[src/rtl/mem_pkg.sv]
// mem_pkg: shared definitions for the MEM-stage data-memory access unit.
//   - MemOp encoding (loads; stores reuse the low-size codes)
//   - access FSM state enum
//   - byte-enable lane constants
//   - size / sign / alignment helpers derived from the MemOp code
package mem_pkg;

  typedef enum logic [2:0] {
    MOP_LB  = 3'b000,
    MOP_LH  = 3'b001,
    MOP_LW  = 3'b010,
    MOP_LBU = 3'b100,
    MOP_LHU = 3'b101
  } mem_op_e;

  // Stores share the size field of the signed loads.
  localparam mem_op_e MOP_SB = MOP_LB;
  localparam mem_op_e MOP_SH = MOP_LH;
  localparam mem_op_e MOP_SW = MOP_LW;

  typedef enum logic [2:0] {
    ST_IDLE,
    ST_REQ,
    ST_RSP,
    ST_DRAIN,
    ST_DONE
  } mau_state_e;

  typedef enum logic [1:0] {
    SZ_BYTE,
    SZ_HALF,
    SZ_WORD
  } mem_size_e;

  localparam logic [3:0] BE_BYTE0   = 4'b0001;
  localparam logic [3:0] BE_HALF_LO = 4'b0011;
  localparam logic [3:0] BE_HALF_HI = 4'b1100;
  localparam logic [3:0] BE_WORD    = 4'b1111;

  function automatic mem_size_e op_size(input logic [2:0] op);
    case (op[1:0])
      2'b00:   return SZ_BYTE;
      2'b01:   return SZ_HALF;
      default: return SZ_WORD;
    endcase
  endfunction

  // Bit 2 of the op selects zero-extension.
  function automatic logic op_signed(input logic [2:0] op);
    return ~op[2];
  endfunction

  function automatic logic op_misaligned(input logic [2:0] op, input logic [1:0] addr_lo);
    case (op_size(op))
      SZ_HALF: return addr_lo[0];
      SZ_WORD: return |addr_lo;
      default: return 1'b0;
    endcase
  endfunction

endpackage

[src/rtl/mem_load_align.sv]
// mem_load_align: combinational load-lane select and extension.
//   rdata   - raw 32-bit bus read word
//   addr_lo - byte offset of the access within the word
//   op      - MemOp code (size and signedness)
//   result  - selected lane, sign- or zero-extended to 32 bits
module mem_load_align
  import mem_pkg::*;
(
  input  logic [31:0] rdata,
  input  logic [1:0]  addr_lo,
  input  logic [2:0]  op,
  output logic [31:0] result
);

  logic [7:0]  byte_sel;
  logic [15:0] half_sel;
  logic        sext;

  always_comb begin
    byte_sel = '0;
    case (addr_lo)
      2'd0: byte_sel = rdata[7:0];
      2'd1: byte_sel = rdata[15:8];
      2'd2: byte_sel = rdata[23:16];
      2'd3: byte_sel = rdata[31:24];
      default: byte_sel = '0;
    endcase
    half_sel = addr_lo[1] ? rdata[31:16] : rdata[15:0];
    sext     = op_signed(op);

    case (op_size(op))
      SZ_BYTE: result = {{24{sext & byte_sel[7]}}, byte_sel};
      SZ_HALF: result = {{16{sext & half_sel[15]}}, half_sel};
      default: result = rdata;
    endcase
  end

endmodule

[src/rtl/mem_access_unit.sv]
// mem_access_unit: MEM-stage data-memory access controller.
//   Clk, Rst_n         - clock, synchronous active-low reset
//   MemR_EX/MemW_EX    - load / store request from EX/MEM
//   MemOp_EX           - access size/sign code
//   Addr_EX            - byte address
//   StoreData_EX       - store data (rt)
//   Flush              - kill the current access
//   bus_*              - request/grant/response data-memory bus
//   dmDataOut          - aligned, extended load result (registered)
//   MemStall           - pipeline freeze while an access is in flight
//   MemDone            - access completes this cycle
//   AddrErr            - misaligned access flagged in the completion cycle
module mem_access_unit
  import mem_pkg::*;
#(
  parameter int unsigned ADDR_W = 32,
  parameter int unsigned DATA_W = 32
) (
  input  logic              Clk,
  input  logic              Rst_n,
  input  logic              MemR_EX,
  input  logic              MemW_EX,
  input  logic [2:0]        MemOp_EX,
  input  logic [ADDR_W-1:0] Addr_EX,
  input  logic [DATA_W-1:0] StoreData_EX,
  input  logic              Flush,
  output logic              bus_req,
  output logic              bus_we,
  output logic [ADDR_W-1:0] bus_addr,
  output logic [3:0]        bus_be,
  output logic [DATA_W-1:0] bus_wdata,
  input  logic              bus_gnt,
  input  logic              bus_rvalid,
  input  logic [DATA_W-1:0] bus_rdata,
  output logic [DATA_W-1:0] dmDataOut,
  output logic              MemStall,
  output logic              MemDone,
  output logic              AddrErr
);

  mau_state_e state_q, state_d;

  logic              access;
  logic              take;
  logic              misal;
  logic [2:0]        op_q;
  logic [1:0]        alo_q;
  logic              err_q;
  logic [3:0]        st_be;
  logic [DATA_W-1:0] st_wdata;
  logic [DATA_W-1:0] load_word;

  assign access = MemR_EX | MemW_EX;
  // A flushed instruction never starts an access.
  assign take   = access & ~Flush;
  assign misal  = op_misaligned(MemOp_EX, Addr_EX[1:0]);

  mem_load_align u_align (
    .rdata   (bus_rdata),
    .addr_lo (alo_q),
    .op      (op_q),
    .result  (load_word)
  );

  // Store lane placement; loads request the whole word.
  always_comb begin
    st_be    = BE_WORD;
    st_wdata = '0;
    if (MemW_EX) begin
      case (op_size(MemOp_EX))
        SZ_BYTE: begin
          st_be    = BE_BYTE0 << Addr_EX[1:0];
          st_wdata = {4{StoreData_EX[7:0]}};
        end
        SZ_HALF: begin
          st_be    = Addr_EX[1] ? BE_HALF_HI : BE_HALF_LO;
          st_wdata = {2{StoreData_EX[15:0]}};
        end
        default: begin
          st_be    = BE_WORD;
          st_wdata = StoreData_EX;
        end
      endcase
    end
  end

  always_ff @(posedge Clk) begin
    if (!Rst_n) state_q <= ST_IDLE;
    else        state_q <= state_d;
  end

  always_comb begin
    state_d = state_q;
    case (state_q)
      ST_IDLE:  if (take) state_d = misal ? ST_DONE : ST_REQ;
      ST_REQ: begin
        // A granted store has committed even if flushed; a granted load
        // still owes a response that must be absorbed.
        if (bus_gnt)    state_d = bus_we ? ST_DONE : (Flush ? ST_DRAIN : ST_RSP);
        else if (Flush) state_d = ST_IDLE;
      end
      ST_RSP: begin
        if (Flush)           state_d = bus_rvalid ? ST_IDLE : ST_DRAIN;
        else if (bus_rvalid) state_d = ST_DONE;
      end
      ST_DRAIN: if (bus_rvalid) state_d = ST_IDLE;
      ST_DONE:  state_d = ST_IDLE;
      default:  state_d = ST_IDLE;
    endcase
  end

  always_comb begin
    MemStall = access & (state_q != ST_DONE) & ~Flush;
    MemDone  = (state_q == ST_DONE);
    AddrErr  = (state_q == ST_DONE) & err_q;
  end

  // Bus request fields and load result.
  always_ff @(posedge Clk) begin
    if (!Rst_n) begin
      bus_req   <= 1'b0;
      bus_we    <= 1'b0;
      bus_addr  <= '0;
      bus_be    <= '0;
      bus_wdata <= '0;
      dmDataOut <= '0;
      op_q      <= '0;
      alo_q     <= '0;
      err_q     <= 1'b0;
    end else begin
      case (state_q)
        ST_IDLE: begin
          if (take) begin
            if (misal) begin
              err_q     <= 1'b1;
              dmDataOut <= '0;
            end else begin
              err_q     <= 1'b0;
              op_q      <= MemOp_EX;
              alo_q     <= Addr_EX[1:0];
              bus_req   <= 1'b1;
              bus_we    <= MemW_EX;
              bus_addr  <= {Addr_EX[ADDR_W-1:2], 2'b00};
              bus_be    <= st_be;
              bus_wdata <= st_wdata;
            end
          end
        end
        ST_REQ: begin
          if (bus_gnt || Flush) begin
            bus_req   <= 1'b0;
            bus_we    <= 1'b0;
            bus_addr  <= '0;
            bus_be    <= '0;
            bus_wdata <= '0;
          end
        end
        ST_RSP: begin
          if (bus_rvalid && !Flush) dmDataOut <= load_word;
        end
        default: ;
      endcase
    end
  end

endmodule

[config.mk]
export PLATFORM = asap7
export DESIGN_NAME = mem_access_unit
export DESIGN_NICKNAME = d
export VERILOG_FILES = /design/src/rtl/mem_pkg.sv /design/src/rtl/mem_load_align.sv /design/src/rtl/mem_access_unit.sv
export SDC_FILE = /design/constraint.sdc
export NUM_CORES = 1
export LEC_CHECK = 0
export BUFFER_PORTS_ARGS = -buffer_cell BUFx4_ASAP7_75t_R
export CAP_MARGIN = 25
export CORE_ASPECT_RATIO = 0.7
export CORE_MARGIN = 1
export CORE_UTILIZATION = 40
export CORNER = WC
export DETAILED_ROUTE_END_ITERATION = 8
export HOLD_SLACK_MARGIN = 8.0
export PLACE_DENSITY = 0.63
export SLEW_MARGIN = 20
export SYNTH_ARGS = -nofsm -noshare
export SYNTH_HDL_FRONTEND = slang
export SYNTH_SLANG_ARGS = --single-unit
[constraint.sdc]
# times in ps, capacitances in fF
create_clock -name Clk -period 490 [get_ports Clk]
set_input_delay 98 -clock Clk [delete_from_list [all_inputs] [get_ports Clk]]
set_output_delay 98 -clock Clk [all_outputs]
set_load 0.5 [all_outputs]
; ---- Word-level counts from Yosys, hierarchy flattened
; Cells that the tools add are included.
[totals]
register_bits = 111
latch_bits = 0
ramBits = 0
romBits = 0
out_inout_bits = 105
elab_cells = 106
mem_count = 0
[classes]
add_sub_neg = 0
n_mul = 0
div_mod_pow = 0
order_cmp = 0
eq_ne = 22
shifts = 1
muxes = 46
n_bitwise = 10
n_reduce_logical = 17
[op_table]
columns = op, n
row1 = 32-bit case mux with 2 select lines, 5
row2 = 32-bit two-way mux, 9
row3 = 8-bit case mux with 4 select lines, 1
row4 = 3-bit two-way mux, 8
row5 = 4-bit two-way mux, 5
row6 = 16-bit two-way mux, 1
row7 = 4-bit case mux with 2 select lines, 2
row8 = 2-bit by 1-bit == test with 1-bit output (second input constant), 6
row9 = 2-bit inequality test (second input constant), 6
row10 = 3-bit case mux with 4 select lines, 1
row11 = 4-bit AND reduction, 3
row12 = 2-bit zero test, 5
row13 = 3-bit inequality test (second input constant), 3
row14 = 2-bit case mux with 2 select lines, 2
row15 = 1-bit two-way mux, 7
row16 = 1-bit bitwise AND, 6
row17 = 2-bit == test (second input constant), 3
row18 = 3-bit by 2-bit == test with 1-bit output (second input constant), 2
row19 = 1-bit case mux with 2 select lines, 3
row20 = 2-bit two-way mux, 2
row21 = 2-bit nonzero test, 2
row22 = 1-bit by 2-bit << shifter with 4-bit output (first input constant), 1
row23 = 3-bit by 1-bit == test with 1-bit output (second input constant), 1
row24 = 3-bit == test (second input constant), 1
row25 = 9 further kinds, 11

; ---- Logic depth before layout (Yosys ltp)
; Gate-level depths: netlist of the first run.
[logic_depth]
ltp_word = 9
mapped_depth = 9
ltp_nobuf = 5

; ---- Cells and area by module
; A second synthesis of the first run with hierarchy kept.
[unflattened]
hier_cells = 842
area_unflattened_um2 = 99.698
[modules_own_cells]
columns = module, instances, cells_per_inst, area_per_inst_um2
row1 = mem_access_unit, 1, 752, 89.230
row2 = mem_load_align, 1, 90, 10.468

; ---- Worst setup path before layout of the first run
; OpenSTA, ideal clock, no wires.
[synth_timing]
kind = in2reg
from = input Flush
to = register bus_addr[17]
setup_time_ps = 27.8
arrival_time_ps = 404.5
path_slack_ps = 57.7
stages = 9
path_buffers = 4
cell_sequence = BUFx3 INVx1 OA211x2 BUFx6f AOI21x1 BUFx6f BUFx12f AO32x1 AND2x4
[synth_between]
elab_chain_cells = 4
elab_cells_between_ends = 6
classes_between = eq/ne: 2 / bitwise: 2 / reduce/logical: 2
[synth_rtl]
columns = item, line
row1 = "start, declared", mem_access_unit.sv:26  ; input logic Flush,
row2 = 1-bit inverter, mem_access_unit.sv:55  ; assign take = access & ~Flush;
row3 = 1-bit bitwise AND, mem_access_unit.sv:55
row4 = 2-bit inequality test (no source line), -
row5 = 4-bit AND reduction (no source line) *, -
row6 = "end signal, assigned", mem_access_unit.sv:143  ; bus_addr <= {Addr_EX[ADDR_W-1:2], 2'b00};
row7 = "end, declared", mem_access_unit.sv:29  ; output logic [ADDR_W-1:0] bus_addr,
; Every way passes the cells marked *; elsewhere a longest branch is shown, timed or not.
; A chain may end at the register's enable or synchronous reset.

; ---- Worst setup path in the final report of the first run
[layout_timing]
from = register state_q[2]
to = output AddrErr
[layout_between]
elab_chain_cells = 2
[layout_rtl]
columns = item, line
row1 = "start, declared", mem_access_unit.sv:41  ; mau_state_e state_q, state_d;
row2 = "start signal, assigned", mem_access_unit.sv:89  ; else state_q <= state_d;
row3 = 3-bit == test, mem_access_unit.sv:115  ; AddrErr = (state_q == ST_DONE) & err_q;
row4 = 1-bit bitwise AND, mem_access_unit.sv:115
row5 = "end, declared", mem_access_unit.sv:38  ; output logic AddrErr
; Every way passes these cells.

==> results.sh, run 1 <==
export IMPL_start_util=0.410
export IMPL_power_leakage_nw=1770
export IMPL_grt_start_max_net_pins=53
export IMPL_core_um2=215
export IMPL_clockBufferDepth=2
export IMPL_ctsHoldBuffers=0
export IMPL_async_flop_share=0
export IMPL_syn2layout_area_growth_pct=25.4
export IMPL_ys_seq_area_frac=0.361
export IMPL_synth_area_top_cells="DFFHQNx1, AND2x2, AO32x1"
export IMPL_synth_cell_types=31
export IMPL_skew_ps=9.25
export IMPL_hpwl_mm=1.72
export IMPL_drive_above_1_share=0.545
export IMPL_vias_per_cell=7.13
export IMPL_h_tree_depth=3
export IMPL_yosys_warnings=1
export IMPL_routedWlPerCell_um=2.26
export IMPL_dr_wl_m3_um=878
export IMPL_critical_path_max_stage_delay_ps=115
export IMPL_outcome="finished clean"
export IMPL_cts_tree="built"
export IMPL_endpoint_kind="output port"
export IMPL_grt_pass1_wl_mm=3.42
export IMPL_yosysTopAreaCell="DFFHQNx1"
export IMPL_timing_fmax_mhz=2130
export IMPL_io_buffers=208
export IMPL_dieArea_um2=284
export IMPL_grt_overflow=0
export IMPL_busiest_layer="M2"
export IMPL_period_needed_ps=470
export IMPL_finalNetCount=1019
export IMPL_synth_top_area_frac=0.361
export IMPL_critPathRequiredTime_ps=392
export IMPL_tightestPinTransition_ps=169
export IMPL_critical_path_cell_chain="BUFx2 -> OR3x1 -> INVx1 -> BUFx4"
export IMPL_cp_arrival_ps=372
export IMPL_final_fill_count=1147
export IMPL_wl_mm=2.28
export IMPL_grt_m4_usage=0.0472
export IMPL_maxCapViolCount=0
export IMPL_antenna_diode_count=0
export IMPL_num_rows=45
export IMPL_drt_pass1_iterations=4
export IMPL_ctsResizeCount=0
export IMPL_ant_nets=0
export IMPL_setup_viol=0
export IMPL_dr_first_iter_drc_count=179
export IMPL_pin_count=211
export IMPL_fin_tns_setup_ps=0
export IMPL_synth_seq_cells=109
export IMPL_synth_cell_area_um2=88.1
export IMPL_globalplace_congestion=0.576
export IMPL_root_buffer="BUFx4"
export IMPL_vdd_drop_max_mv=2.12
export IMPL_grt_m3_usage=0.148
export IMPL_hold_viol=0
export IMPL_wl_m2_um=996
export IMPL_relSlewSlack=0.473
export IMPL_start_kind="flop"
export IMPL_clock_sinks=109
export IMPL_hold_slack_ps=50.0
export IMPL_post_route_period_util=0.959
export IMPL_clkTransAtPathRegs_ps=55
export IMPL_hold_class="in -> reg"
export IMPL_cp_top_family="flip-flops"
export IMPL_drc=0
export IMPL_m4_length_um=273
export IMPL_vias=7191
export IMPL_die_x_um=19.7
export IMPL_grt_setup_unrepaired="no"
export IMPL_synth_flop_cell="DFFHQNx1"
export IMPL_cp_num_buf_inv=3
export IMPL_power_density_mw_per_mm2=4840
export IMPL_synth_top_cells_by_count="AND2x2, INVx1, DFFHQNx1"
export IMPL_fp_dieH_um=14.4
export IMPL_cts_buffers=9
export IMPL_criticalPathCategory="reg -> out"
export IMPL_post_synth_top_count_cell="AND2x2"
export IMPL_slew_violations=0
export IMPL_synthCells=742
export IMPL_track_usage=0.0952
export IMPL_grt_pass1_vias=6471
export IMPL_cp_max_fo=7
export IMPL_syn_area_per_cell_um2=0.119
export IMPL_postCtsSetupBuffers=1
export IMPL_cpMaxStageDelayCell="DFFHQNx1"
export IMPL_insertion_delay_ps=103
export IMPL_m2_usage=0.242
## metal layers
metal / up-vias / share of wire
M2: 3706 / 0.44
M6: 0 / 0
M1: 2845 / -
M7: - / 0
M4: 144 / 0.12
M3: 496 / 0.38
M5: 0 / 0.059
## final cells by class
type,count,area (um2),area share
inverters,121,5.32,0.0482
repair buffers,236,23.6,0.213
clock inverters,6,1.28,0.0116
tie cells,2,0.0875,0.000792
well taps,90,2.62,0.0238
clock buffers,10,1.36,0.0123
multi-input cells,434,44.4,0.402
flip-flops and latches,109,31.8,0.288
## worst reg2reg max path, delay by kind of cell, from the launching register on
kind,cells,stage delay (ps)
DFF,1,97
buffers and inverters,2,118
AOI/OAI and AO/OA,3,168
and+or+nand+nor,2,59
## placed cells by master, fill, tap and decap left out, types with 7 or more instances in the layout
| cell | n |
|---|---|
| AND2x4 | 10 |
| OR2x2 | 10 |
| BUFx4 | 217 |
| BUFx2 | 20 |
| AO221x1 | 9 |
| AND2x2 | 137 |
| DFFHQNx1 | 108 |
| OR3x1 | 8 |
| AO32x1 | 64 |
| AO21x1 | 54 |
| OA21x2 | 55 |
| OAI22x1 | 7 |
| AND3x1 | 15 |
| OA211x2 | 32 |
| INVx1 | 119 |
| AOI221x1 | 7 |
## path summary, 6_finish.rpt
path                                   start            to  cells after the start  slack [ps]
worst max-delay path              state_q[2]       AddrErr                      4          20
worst min-delay path             MemOp_EX[2]       op_q[2]                      2          50
worst max register to register    state_q[0]  bus_addr[20]                      7          32
worst min register to register  dmDataOut[7]  dmDataOut[7]                      2         100
## logic make-up after synthesis
group	Yosys count	synth area share
flops	109	0.361
simple gates	200	0.208
other cells	1	0.000497
compound gates	234	0.295
buf+inv	198	0.135
## stage by stage
| stage | area, um2 | cells | total power [W] | worst slack [ps] | util |
|---|---|---|---|---|---|
| finish | 110 | 1008 | 0.000535 | 20.0 | 0.515 |
| floorplan | 88.1 | 743 | 0.000373 | 57.7 | - |
| global route | 110 | 1008 | 0.000552 | 3.03 | 0.515 |
| CTS | 110 | 1006 | 0.000536 | 2.43 | 0.514 |
| global placement | 108 | 989 | 0.000412 | 28.7 | 0.501 |
| detailed placement | 108 | 989 | 0.000412 | 25.4 | 0.501 |
## state kept, by name, indices dropped and copies added, names as in the netlist
name       flops
err_q          1
op_q           3
bus_req        1
bus_wdata     32
bus_be         4
bus_addr      30
state_q        3
dmDataOut     32
bus_we         1
alo_q          2
## power breakdown
group          internal [W]  switching (W)
combinational     0.0000889      0.0000812
sequential         0.000226     0.00000608
clock             0.0000505      0.0000800
(Power assumes the default switching activity.)
==> inputs of run 2 (changes only) <==
--- a/config.mk
+++ b/config.mk
@@ -7,10 +7,10 @@
 export LEC_CHECK = 0
 export BUFFER_PORTS_ARGS = -buffer_cell BUFx4_ASAP7_75t_R
 export CAP_MARGIN = 25
-export CORE_ASPECT_RATIO = 0.7
 export CORE_MARGIN = 1
 export CORE_UTILIZATION = 40
 export CORNER = WC
+export CTS_BUF_LIST = BUFx4_ASAP7_75t_R BUFx8_ASAP7_75t_R
 export DETAILED_ROUTE_END_ITERATION = 8
 export HOLD_SLACK_MARGIN = 8.0
 export PLACE_DENSITY = 0.63
==> constraint.sdc (replaced) <==
# times in ps, capacitances in fF
create_clock -name Clk -period 451 [get_ports Clk]
set_input_delay 90.2 -clock Clk [delete_from_list [all_inputs] [get_ports Clk]]
set_output_delay 90.2 -clock Clk [all_outputs]
set_load 0.5 [all_outputs]
==> run 2 against run 1 <==
Largest cell class unchanged. Non-clock buffer count up 5. Sequential cell count unchanged. Cell count up 2.5%. Sequential share of layout area down 0.34 points. Critical endpoint unchanged. Critical path type unchanged. Via count down 1.9%.
==> results.sh, run 2 (synthesis results as in run 1) <==
export IMPL_num_rows=54
export IMPL_critical_path_max_stage_delay_ps=100
export IMPL_critical_path_cell_chain="BUFx3 -> NAND2x2 -> OR3x1 -> INVx1 -> BUFx4f"
export IMPL_core_um2=216
export IMPL_cts_buffers=9
export IMPL_hpwl_mm=1.66
export IMPL_vias=7054
export IMPL_track_usage=0.0921
export IMPL_dieArea_um2=283
export IMPL_vias_per_cell=6.83
export IMPL_relSlewSlack=0.501
export IMPL_endpoint_kind="output port"
export IMPL_syn2layout_area_growth_pct=26.8
export IMPL_timing_fmax_mhz=2280
export IMPL_outcome="finished clean"
export IMPL_globalplace_congestion=0.587
export IMPL_drive_above_1_share=0.548
export IMPL_drc=0
export IMPL_drt_pass1_iterations=4
export IMPL_cp_num_buf_inv=3
export IMPL_most_common_layout_cells="BUFx4, AND2x2, INVx1"
export IMPL_insertion_delay_ps=102
export IMPL_vdd_drop_max_mv=1.83
export IMPL_period_needed_ps=439
export IMPL_grt_setup_unrepaired="yes"
export IMPL_placed_area_um2=109
export IMPL_criticalPathCategory="reg -> out"
export IMPL_die_x_um=16.8
export IMPL_ant_nets=0
export IMPL_tightestPinTransition_ps=160
export IMPL_hold_class="in -> reg"
export IMPL_io_buffers=208
export IMPL_routedWlPerCell_um=2.18
export IMPL_cp_top_family="flip-flops"
export IMPL_root_buffer="BUFx4"
export IMPL_h_tree_depth=3
export IMPL_grt_overflow=0
export IMPL_critPathRequiredTime_ps=361
export IMPL_cp_arrival_ps=349
export IMPL_grt_pass1_vias=6444
export IMPL_design_area_um2=112
export IMPL_cp_max_fo=4
export IMPL_grt_pass1_wl_mm=3.33
export IMPL_skew_ps=8.18
export IMPL_finalNetCount=1026
export IMPL_fp_dieH_um=16.8
export IMPL_design_power_total_w=0.000574
export IMPL_pin_count=211
export IMPL_antenna_diode_count=0
export IMPL_clock_sinks=109
export IMPL_power_leakage_nw=1780
export IMPL_post_route_period_util=0.973
export IMPL_grt_start_max_net_pins=39
export IMPL_cts_tree="built"
export IMPL_maxCapViolCount=0
export IMPL_start_util=0.408
export IMPL_clockBufferDepth=2
export IMPL_setup_viol=0
export IMPL_power_density_mw_per_mm2=5140
export IMPL_dr_first_iter_drc_count=211
export IMPL_final_common_cell="BUFx4"
export IMPL_start_kind="flop"
export IMPL_cpMaxStageDelayCell="DFFHQNx1"
export IMPL_clkTransAtPathRegs_ps=54
export IMPL_reg_largest_list="bus_wdata: 32 flops, dmDataOut: 32 flops, bus_addr: 30 flops"
export IMPL_slew_violations=0
export IMPL_wl_mm=2.25
export IMPL_hold_viol=0
==> run 2: worst register-to-register path, delay by kind of cell, from the launching register on <==
family,cells,stage delay (ps)
AND/OR/NAND/NOR,3,133
AO/OA/AOI/OAI,2,106
flip-flops,1,101
buffers and inverters,2,74
==> run 2: layout make-up <==
type,instances,area (um2)
Sequential cell,109,31.8
Tap cell,108,3.15
Fill cell,1205,104
Clock buffer,9,0.919
Timing Repair Buffer,241,24.0
Multi-Input combinational cell,436,44.6
Clock inverter,7,1.75
Tie cell,2,0.0875
Inverter,121,5.32
==> run 2: power breakdown <==
group / leakage, nW / switching [W] / internal, W / total, W
Sequential: 279 / 0.00000484 / 0.000246 / 0.000251
Clock: 33.7 / 0.0000921 / 0.0000417 / 0.000134
Combinational: 1470 / 0.0000903 / 0.0000981 / 0.000190
Total: 1780 / 0.000187 / 0.000385 / 0.000574
==> run 2: path summary, 6_finish.rpt <==
| check | start | end | slack (ps) | depth (start not counted) |
|---|---|---|---|---|
| min reg2reg | dmDataOut[8] | dmDataOut[8] | 100 | 2 |
| max | state_q[1] | AddrErr | 12 | 5 |
| max reg2reg | state_q[1] | dmDataOut[18] | 18 | 7 |
| min | MemOp_EX[2] | op_q[2] | 41 | 2 |
==> run 2: repair_timing <==
action	4_1_cts	5_1_grt
setup buffers	2	0
hold buffers	0	0
gates cloned	1	1
pin swaps	0	2
resized for setup	3	1
setup endpoints to repair	3	6
==> run 2: per-stage QoR <==
| step | std cells | util | setup WS [ps] | hold slack (ps) | setup TNS [ps] |
|---|---|---|---|---|---|
| after floorplan | 743 | - | 26.5 | 110 | 0 |
| after global placement | 1013 | 0.503 | 11.6 | 100 | 0 |
| after detailed placement | 1013 | 0.503 | 7.52 | 100 | 0 |
| after CTS | 1032 | 0.517 | 2.67 | 36.9 | 0 |
| after global routing | 1033 | 0.518 | -5.31 | 31.7 | -5.31 |
| final | 1033 | 0.518 | 12.0 | 41.0 | 0 |
==> run 2: per-layer routing <==
layer / track usage / vias to the layer above / routed length (um)
M1: - / 2863 / -
M3: 0.161 / 436 / 964
M7: 0 / - / 0
M6: 0 / 0 / 0
M2: 0.209 / 3639 / 889
M5: 0.0333 / 2 / 108
M4: 0.0522 / 114 / 284
==> inputs of run 3 (changes only) <==
--- a/config.mk
+++ b/config.mk
@@ -7,13 +7,16 @@
 export LEC_CHECK = 0
 export BUFFER_PORTS_ARGS = -buffer_cell BUFx4_ASAP7_75t_R
 export CAP_MARGIN = 25
+export CELL_PAD_IN_SITES_DETAIL_PLACEMENT = 1
+export CELL_PAD_IN_SITES_GLOBAL_PLACEMENT = 2
+export CORE_ASPECT_RATIO = 0.5
 export CORE_MARGIN = 1
-export CORE_UTILIZATION = 40
+export CORE_UTILIZATION = 33
 export CORNER = WC
 export CTS_BUF_LIST = BUFx4_ASAP7_75t_R BUFx8_ASAP7_75t_R
 export DETAILED_ROUTE_END_ITERATION = 8
 export HOLD_SLACK_MARGIN = 8.0
-export PLACE_DENSITY = 0.63
+export PLACE_DENSITY = 0.81
 export SLEW_MARGIN = 20
 export SYNTH_ARGS = -nofsm -noshare
 export SYNTH_HDL_FRONTEND = slang
==> run 3 against run 2 <==
Total power up 3.7%. Critical path depth is the same. Largest power group unchanged. Global-route usage is 0.41 points lower.
==> results.sh, run 3 (synthesis results as in run 1) <==
export IMPL_grt_start_max_net_pins=45
export IMPL_endpoint_kind="output port"
export IMPL_drive_above_1_share=0.547
export IMPL_num_rows=42
export IMPL_maxCapViolCount=0
export IMPL_globalplace_congestion=0.545
export IMPL_most_common_layout_cells="BUFx4, AND2x2, INVx1"
export IMPL_vias=7305
export IMPL_drc=0
export IMPL_dr_first_iter_drc_count=173
export IMPL_hold_class="in -> reg"
export IMPL_clock_sinks=109
export IMPL_clockBufferDepth=2
export IMPL_grt_pass1_wl_mm=3.73
export IMPL_final_fill_count=1672
export IMPL_routedWlPerCell_um=2.47
export IMPL_worstReg2RegEnd="dmDataOut[31]"
export IMPL_post_route_period_util=0.959
export IMPL_hpwl_mm=1.90
export IMPL_finalNetCount=1025
export IMPL_tightestPinTransition_ps=169
export IMPL_core_um2=261
export IMPL_start_util=0.337
export IMPL_cts_tree="built"
export IMPL_vdd_drop_max_mv=2.30
export IMPL_drt_pass1_iterations=4
export IMPL_reg_largest_list="bus_wdata: 32 flops, dmDataOut: 32 flops, bus_addr: 30 flops"
export IMPL_dieArea_um2=340
export IMPL_outcome="finished clean"
export IMPL_clkTransAtPathRegs_ps=32
export IMPL_antenna_diode_count=0
export IMPL_insertion_delay_ps=84
export IMPL_hold_viol=0
export IMPL_wl_mm=2.49
export IMPL_cp_max_fo=5
export IMPL_skew_ps=5.28
export IMPL_critPathCapture="AddrErr"
export IMPL_r2r_cells=7
export IMPL_die_x_um=25.1
export IMPL_pre_cts_slack_ps=14.6
export IMPL_relSlewSlack=0.472
export IMPL_start_kind="flop"
export IMPL_setup_ws_ps=18.3
export IMPL_criticalPathCategory="reg -> out"
export IMPL_critPathRequiredTime_ps=361
export IMPL_grt_setup_unrepaired="no"
export IMPL_fp_dieH_um=13.6
export IMPL_cts_buffers=9
export IMPL_final_common_cell="BUFx4"
export IMPL_vias_per_cell=7.25
export IMPL_power_density_mw_per_mm2=5350
export IMPL_fin_tns_setup_ps=0
export IMPL_critical_path_startpoint="state_q[1]"
export IMPL_hold_slack_ps=65.3
export IMPL_root_buffer="BUFx8"
export IMPL_timing_fmax_mhz=2310
export IMPL_h_tree_depth=3
export IMPL_io_buffers=208
export IMPL_track_usage=0.0880
export IMPL_syn2layout_area_growth_pct=26.4
export IMPL_grt_overflow=0
export IMPL_grt_pass1_vias=6889
export IMPL_ctsResizeCount=0
export IMPL_setup_viol=0
export IMPL_reg2reg_slack_ps=18
export IMPL_worstReg2RegStart="state_q[0]"
export IMPL_cp_arrival_ps=343
export IMPL_pin_count=211
export IMPL_hold_start="MemOp_EX[2]"
export IMPL_ant_nets=0
export IMPL_period_needed_ps=433
export IMPL_slew_violations=0
export IMPL_power_leakage_nw=1790
run 3: worst min-delay path by stage:
stage          cells past startpoint  slack (ps)       endpoint
3_5_place_dp                       2         100  dmDataOut[14]
4_1_cts                            2          61        op_q[2]
2_1_floorplan                      2         110          err_q
5_1_grt                            2          60        op_q[2]
6_report                           2          65        op_q[2]
3_3_place_gp                       2         100  dmDataOut[14]
run 3: power breakdown:
| part | switching, W | leakage, nW | total [W] | internal [W] |
|---|---|---|---|---|
| Sequential | 0.00000467 | 279 | 0.000252 | 0.000247 |
| Clock | 0.0000891 | 43.9 | 0.000152 | 0.0000631 |
| Combinational | 0.0000923 | 1470 | 0.000192 | 0.0000982 |
| Total | 0.000186 | 1790 | 0.000596 | 0.000408 |
run 3: layer usage:
metal  up-vias  share of wire  GRT usage  wire, um
M7           -              0          0         0
M6           0              0          0         0
M5           0          0.066     0.0329       163
M4         180          0.072     0.0355       179
M3         386           0.47      0.177      1180
M2        3882           0.39      0.185       964
M1        2857              -          -         -
run 3: stage by stage:
| stage | area [um2] | instances | power [W] | utilization |
|---|---|---|---|---|
| final | 111 | 1008 | 0.000596 | 0.426 |
| after global routing | 111 | 1008 | 0.000617 | 0.426 |
| after CTS | 111 | 1007 | 0.000601 | 0.425 |
| after detailed placement | 108 | 990 | 0.000452 | 0.413 |
| after global placement | 108 | 990 | 0.000450 | 0.413 |
| after floorplan | 88.1 | 743 | 0.000405 | - |
run 3: timing repair:
action / 4_1_cts / 5_1_grt
pin swaps: 0 / 1
hold buffers: 0 / 0
endpoints found under the setup margin: 1 / 19
setup buffers: 1 / 1
run 3: critical path: stages (launching register included):
cell and delay [ps]:
DFFHQNx1 91, BUFx2 46, NAND2x1 25, OR3x1 48, INVx1 15, BUFx4 33
run 3: cell type report:
class	count	area [um2]	share of cell area
Clock inverter	7	1.46	0.0131
Timing Repair Buffer	242	24.2	0.218
Tie cell	2	0.0875	0.000786
Inverter	121	5.32	0.0478
Multi-Input combinational cell	434	44.4	0.399
Sequential cell	109	31.8	0.286
Clock buffer	9	1.57	0.0141
Tap cell	84	2.45	0.0220
